File: src/rtl/serial_adder_ctrl.sv
// serial_adder_ctrl: bit-serial WIDTH-bit adder around a single 1-bit full-adder cell.
// Operands are captured on an accepted start and fed to the FA LSB first, one
// bit pair per clock. The FA carry lives in a flop between bits, and the Sum
// bits are shifted into a parallel result. The result is published with a
// one-cycle done pulse.
module serial_adder_ctrl #(
  parameter int WIDTH = 8
) (
  input  logic             clk,
  input  logic             rst_n,
  input  logic             start,
  input  logic [WIDTH-1:0] a,
  input  logic [WIDTH-1:0] b,
  input  logic             cin,
  output logic             busy,
  output logic             done,
  output logic [WIDTH-1:0] sum,
  output logic             cout
);

  localparam int CW = (WIDTH > 2) ? $clog2(WIDTH) : 1;

  localparam logic [1:0] ST_IDLE = 2'd0;
  localparam logic [1:0] ST_RUN  = 2'd1;
  localparam logic [1:0] ST_DONE = 2'd2;

  localparam logic [CW-1:0] CNT_LAST = CW'(WIDTH - 1);
  localparam logic [CW-1:0] CNT_ONE  = CW'(1);

  // 1-bit full adder cell: returns {carry_out, sum}
  function automatic logic [1:0] fa_cell(input logic x, input logic y, input logic c);
    fa_cell = {(x & y) | (x & c) | (y & c), x ^ y ^ c};
  endfunction

  logic [1:0]       state_q, state_d;
  logic [WIDTH-1:0] a_sh_q, a_sh_d;
  logic [WIDTH-1:0] b_sh_q, b_sh_d;
  logic [WIDTH-1:0] s_sh_q, s_sh_d;
  logic             carry_q, carry_d;
  logic [CW-1:0]    cnt_q, cnt_d;
  logic [WIDTH-1:0] sum_q, sum_d;
  logic             cout_q, cout_d;
  logic             busy_q, busy_d;
  logic             done_q, done_d;
  logic [1:0]       fa_s;

  // Next-state logic: capture in IDLE, one FA bit per cycle in RUN, publish on the last bit
  always_comb begin
    state_d = state_q;
    a_sh_d  = a_sh_q;
    b_sh_d  = b_sh_q;
    s_sh_d  = s_sh_q;
    carry_d = carry_q;
    cnt_d   = cnt_q;
    sum_d   = sum_q;
    cout_d  = cout_q;
    fa_s    = fa_cell(a_sh_q[0], b_sh_q[0], carry_q);

    case (state_q)
      ST_IDLE: begin
        if (start) begin
          a_sh_d  = a;
          b_sh_d  = b;
          s_sh_d  = {WIDTH{1'b0}};
          carry_d = cin;
          cnt_d   = {CW{1'b0}};
          state_d = ST_RUN;
        end else begin
          state_d = ST_IDLE;
        end
      end
      ST_RUN: begin
        carry_d = fa_s[1];
        a_sh_d  = {1'b0, a_sh_q[WIDTH-1:1]};
        b_sh_d  = {1'b0, b_sh_q[WIDTH-1:1]};
        s_sh_d  = {fa_s[0], s_sh_q[WIDTH-1:1]};
        cnt_d   = cnt_q + CNT_ONE;
        if (cnt_q == CNT_LAST) begin
          // Last bit: the final Sum bit and carry complete the result
          sum_d   = {fa_s[0], s_sh_q[WIDTH-1:1]};
          cout_d  = fa_s[1];
          state_d = ST_DONE;
        end else begin
          state_d = ST_RUN;
        end
      end
      ST_DONE: begin
        // start is ignored here; it is only sampled back in IDLE
        state_d = ST_IDLE;
      end
      default: begin
        state_d = ST_IDLE;
      end
    endcase

    // Status flags are registered copies of the state being entered
    busy_d = (state_d == ST_RUN);
    done_d = (state_d == ST_DONE);
  end

  // State, datapath and output registers with asynchronous active-low reset
  always_ff @(posedge clk or negedge rst_n) begin
    if (!rst_n) begin
      state_q <= ST_IDLE;
      a_sh_q  <= {WIDTH{1'b0}};
      b_sh_q  <= {WIDTH{1'b0}};
      s_sh_q  <= {WIDTH{1'b0}};
      carry_q <= 1'b0;
      cnt_q   <= {CW{1'b0}};
      sum_q   <= {WIDTH{1'b0}};
      cout_q  <= 1'b0;
      busy_q  <= 1'b0;
      done_q  <= 1'b0;
    end else begin
      state_q <= state_d;
      a_sh_q  <= a_sh_d;
      b_sh_q  <= b_sh_d;
      s_sh_q  <= s_sh_d;
      carry_q <= carry_d;
      cnt_q   <= cnt_d;
      sum_q   <= sum_d;
      cout_q  <= cout_d;
      busy_q  <= busy_d;
      done_q  <= done_d;
    end
  end

  assign busy = busy_q;
  assign done = done_q;
  assign sum  = sum_q;
  assign cout = cout_q;

endmodule

File: config.mk
export PLATFORM = ihp-sg13g2
export DESIGN_NAME = serial_adder_ctrl
export DESIGN_NICKNAME = d
export VERILOG_FILES = /design/src/rtl/serial_adder_ctrl.sv
export SDC_FILE = /design/constraint.sdc
export NUM_CORES = 1
export LEC_CHECK = 0
export BUFFER_PORTS_ARGS = -buffer_cell sg13g2_buf_4
export CAP_MARGIN = 10
export CORE_MARGIN = 24
export CORE_UTILIZATION = 35
export DETAILED_ROUTE_END_ITERATION = 8
export GPL_ROUTABILITY_DRIVEN = 0
export PLACE_DENSITY_LB_ADDON = 0.05
export SETUP_SLACK_MARGIN = 0.15
export SYNTH_ARGS = -nofsm -noshare
export SYNTH_HDL_FRONTEND = slang
export SYNTH_SLANG_ARGS = --single-unit
export TNS_END_PERCENT = 100
File: constraint.sdc
create_clock -name clk -period 1.4 [get_ports clk]
set_input_delay 0.28 -clock clk [delete_from_list [all_inputs] [get_ports clk]]
set_output_delay 0.28 -clock clk [all_outputs]
set_load 0.02 [all_outputs]
; After elaboration in Yosys (flattened, before gate mapping)
; Index checks and enable logic that the tools add are counted.
; W data, S select, Z words.
[word_totals]
word_cells = 40
ff_bits = 41
in_bits = 20
out_inout_bits = 11
[classes]
n_reduce_logical = 4
eq_ne = 5
n_bitwise = 7
n_mux = 13
add_sub_neg = 1
[op_table]
columns = operator, n
row1 = $pmux W8 S2, 3
row2 = $mux W8, 3
row3 = $pmux W3 S2, 1
row4 = $eq A2 B1 Y1 const B, 2
row5 = $pmux W2 S2, 1
row6 = $reduce_and A2 Y1, 2
row7 = $add A3 B1 Y3 const B, 1
row8 = $and A1 B1 Y1, 3
row9 = $eq A3 B3 Y1 const B, 1
row10 = $mux W3, 1
row11 = $eq A2 B2 Y1 const B, 1
row12 = $logic_not A2 Y1, 1
row13 = $mux W1, 2
row14 = $mux W2, 1
row15 = $ne A2 B2 Y1 const B, 1
row16 = $or A1 B1 Y1, 2
row17 = $pmux W1 S2, 1
row18 = $reduce_bool A2 Y1, 1
row19 = $xor A1 B1 Y1, 2

; Longest topological paths before layout
[logic_depth]
ltp_word = 4
ltp_mapped = 5

; Worst setup path before layout
; Ideal clock, no wire load.
[synth_timing]
path_kind = reg2reg
start = register, netlist name busy
end = register cout_q (netlist: cout)
slack_ns = 0.486
arrival_ns = 0.792
period_less_slack_ns = 0.914
t_required_ns = 1.278
setup_time_ns = 0.122
stages_incl_launch_ff = 5
path_cell_list = dfrbpq_1 > nor2b_2 > nand2_2 > inv_2 > mux2_1
[synth_lines]
columns = item, line_no
row1 = "end signal, assigned", 122  ; cout_q <= cout_d;
row2 = "end, declared", 42  ; logic cout_q, cout_d;

; Worst setup path in the final report
[layout_timing]
start = register busy_q (netlist: busy)
end = output busy
[layout_lines]
columns = item, line_no
row1 = "start, declared", 43  ; logic busy_q, busy_d;
row2 = "start signal, assigned", 123  ; busy_q <= busy_d;
row3 = "end, declared", 15  ; output logic busy,
; No word-level cell between the ends.

==> run_results.csv <==
group,metric,value,unit
clocking,clockBufferDepth,2,
routing,dr.pass1.iters,4,
routing,detail-route-antenna-nets,0,
grt,grt_pass1_wl,9420,um
critical_path,crit_type,"reg2out",
floorplan,core.rowCount,24,
logic_synthesis,syn-instance-count,154,
grt,antenna_found_initial,0,
pwr,total_leakage_power,318,nW
critical_path,cp-start-kind,"flip-flop",
pwr,p_seq_share,60.8,%
final_layout,fin_area,3730,um^2
logic_synthesis,synth_ff_type,"dfrbpq_1",
final_layout,nFillCells,517,
floorplan,die_h,142,um
pwr,ir_drop,3.90,mV
clocking,clk_transition_reported_paths,40,ps
timing,fin_crit,1140,ps
pwr,power.density,989,nW/um^2
grt,first_global_vias,1419,
timing,fin_skew,3.36,ps
critical_path,r2r_start,"busy",
clocking,cts_buffers,9,
routing,drt_iter0_drc,97,
outcome,status,"complete, no violations",
timing,layout_setup_ws,256,ps
placement,placed_area,3580,um^2
clocking,clkLatencyLatePin,230,ps
floorplan,initial_utilization,36.2,%
routing,wl,6010,um
timing,tightestPinTransition,242,ps
logic_synthesis,ys_types,25,
pwr,internal_power,2.79,mW
critical_path,cp.arrival,860,ps
logic_synthesis,synth_area,3070,um^2
run,maxCapViolations,0,
timing,finalSetupViolCount,0,
logic_synthesis,synth_area_per_cell,19.9,um^2
timing,tns,0,ps
clocking,tritoncts,"built",
final_layout,diodes,0,
pwr,power_frac_clock,13.3,%
final_layout,syn2layout_area_growth,21.5,%
grt,grt_usage,4.41,%
pwr,switching_power,897,uW
placement,port_buffers,30,
clocking,htreeDepth,3,
pwr,combPwrFrac,25.9,%
final_layout,layout-drive-gt1-share,21.3,%
floorplan,taps,0,
critical_path,worst_setup_path_end_kind,"output pin",
placement,place_hpwl,4430,um
pwr,p_sw_share,24.3,%
clocking,cts_num_sinks,38,
routing,via_per_inst,6.46,
worst_hold_path,min_path_cells,3,
timing,rsz0062_at_grt,"no",
timing,slew_headroom,90.3,%
routing,wl_per_cell,29.0,um
logic_synthesis,synth_nets,174,
logic_synthesis,ys_seq_elements,38,
timing,hold_violations,0,
timing,drv_fanout,0,
logic_synthesis,ys_seq_area_share,60.7,%
floorplan,coreArea,8490,um^2
critical_path,critical_path.max_fanout,8,
routing,vias,1338,
floorplan,io_pins,31,
floorplan,die_area,20100,um^2
final_layout,mostFrequentLayoutCell,"buf_4",
critical_path,rr_worst_depth,5,
timing,final.period_utilization,81.7,%
clocking,cts-root-buf,"buf_4",
placement,post-place-ws,320,ps
routing,drc,0,
critical_path,r2r-end,"b_sh_q[5]",
floorplan,dieWidth,142,um
timing,max_freq,874,MHz
timing,drv_slew,0,
logic_synthesis,ys_warn_count,1,
critical_path,crit_path_end,"busy",
grt,grt_max_degree,9,
grt,grt_overflow,0,
final_layout,mostFrequentLayoutCells,"buf_4 (40), dfrbpq_1 (38), o21ai_1 (34), buf_1 (21), a22oi_1 (19)",
worst_hold_path,min_path_type,"in2reg",
critical_path,rrSetupSlack,320,ps
final_layout,final_nets,227,
critical_path,critPathLaunch,"busy",
final_layout,utilization,43.9,%
critical_path,crit_required,1120,ps
-- critical path, stage by stage, from the launching register on --
cell,delay [ps]
dfrbpq_1,220
buf_1,150
buf_4,150
buf_4,110
-- per-stage QoR --
step / std cells / hold slack [ps] / power [mW]
4_1_cts: 207 / 213 / 3.72
3_5_place_dp: 196 / 286 / 3.22
6_report: 207 / 225 / 3.69
5_1_grt: 207 / 209 / 3.90
3_3_place_gp: 196 / 286 / 3.20
2_1_floorplan: 154 / 268 / 2.85
-- power groups by stage --
stage / Clock [mW] / Sequential, mW / Combinational, mW
after floorplan: 0 / 2.27 / 0.584
after global placement: 0 / 2.25 / 0.946
after detailed placement: 0 / 2.27 / 0.955
after CTS: 0.508 / 2.25 / 0.966
after global routing: 0.549 / 2.29 / 1.07
final: 0.490 / 2.24 / 0.955
-- flip-flops by register name, indices dropped and copies added, names as in the netlist --
register  cells
cout          1
a_sh_q        8
busy          1
sum           8
b_sh_q        8
carry_q       1
done          1
cnt_q         3
s_sh_q        7
-- cells by family after synthesis --
logic type,after synthesis,share of synthesized area [%]
simple gates,26,8.10
compound gates,61,20.0
flops,38,60.7
xor+xnor,2,0.946
mux,11,6.50
buf+inv,16,3.84
-- cells in the mapped netlist, types with 3 or more instances --
cell / n / area share, %
a21o_1: 7 / 2.9
a22oi_1: 19 / 6.7
and2_1: 6 / 1.8
buf_1: 7 / 1.7
dfrbpq_1: 38 / 61
inv_1: 5 / 0.89
mux2_1: 11 / 6.5
nand2_1: 5 / 1.2
nor2b_1: 3 / 0.89
o21ai_1: 34 / 10
-- routing by layer --
layer	wire [um]	part of all wire, %	vias up	track usage [%]
Metal1	-	-	693	-
Metal2	3290	55	619	11.3
Metal4	99	1.6	0	0.0937
Metal3	2620	44	26	6.80
Metal5	0	0	-	0
-- layout make-up --
| cell class | instances | area, um^2 | share of cell area [%] |
|---|---|---|---|
| Sequential cell | 38 | 1860 | 49.9 |
| Inverter | 6 | 34.5 | 0.924 |
| Clock inverter | 2 | 10.9 | 0.292 |
| Timing Repair Buffer | 52 | 602 | 16.1 |
| Clock buffer | 9 | 131 | 3.50 |
| Multi-Input combinational cell | 100 | 1090 | 29.2 |
-- timing repair --
| item | in CTS | in global routing |
|---|---|---|
| setup endpoints to repair | 1 | 1 |
| hold buffers | 0 | 0 |
| gates resized for setup | 1 | 1 |
| setup buffers | 0 | 0 |
-- worst min-delay path by stage --
stage / start / to / slack (ps)
floorplan: b_sh_q[7] / b_sh_q[7] / 270
global placement: b_sh_q[4] / b_sh_q[4] / 290
detailed placement: a_sh_q[5] / a_sh_q[5] / 290
CTS: b[7] / b_sh_q[7] / 210
global route: b[7] / b_sh_q[7] / 210
finish: b[7] / b_sh_q[7] / 230
No activity file was read; power rests on OpenSTA's default activity.
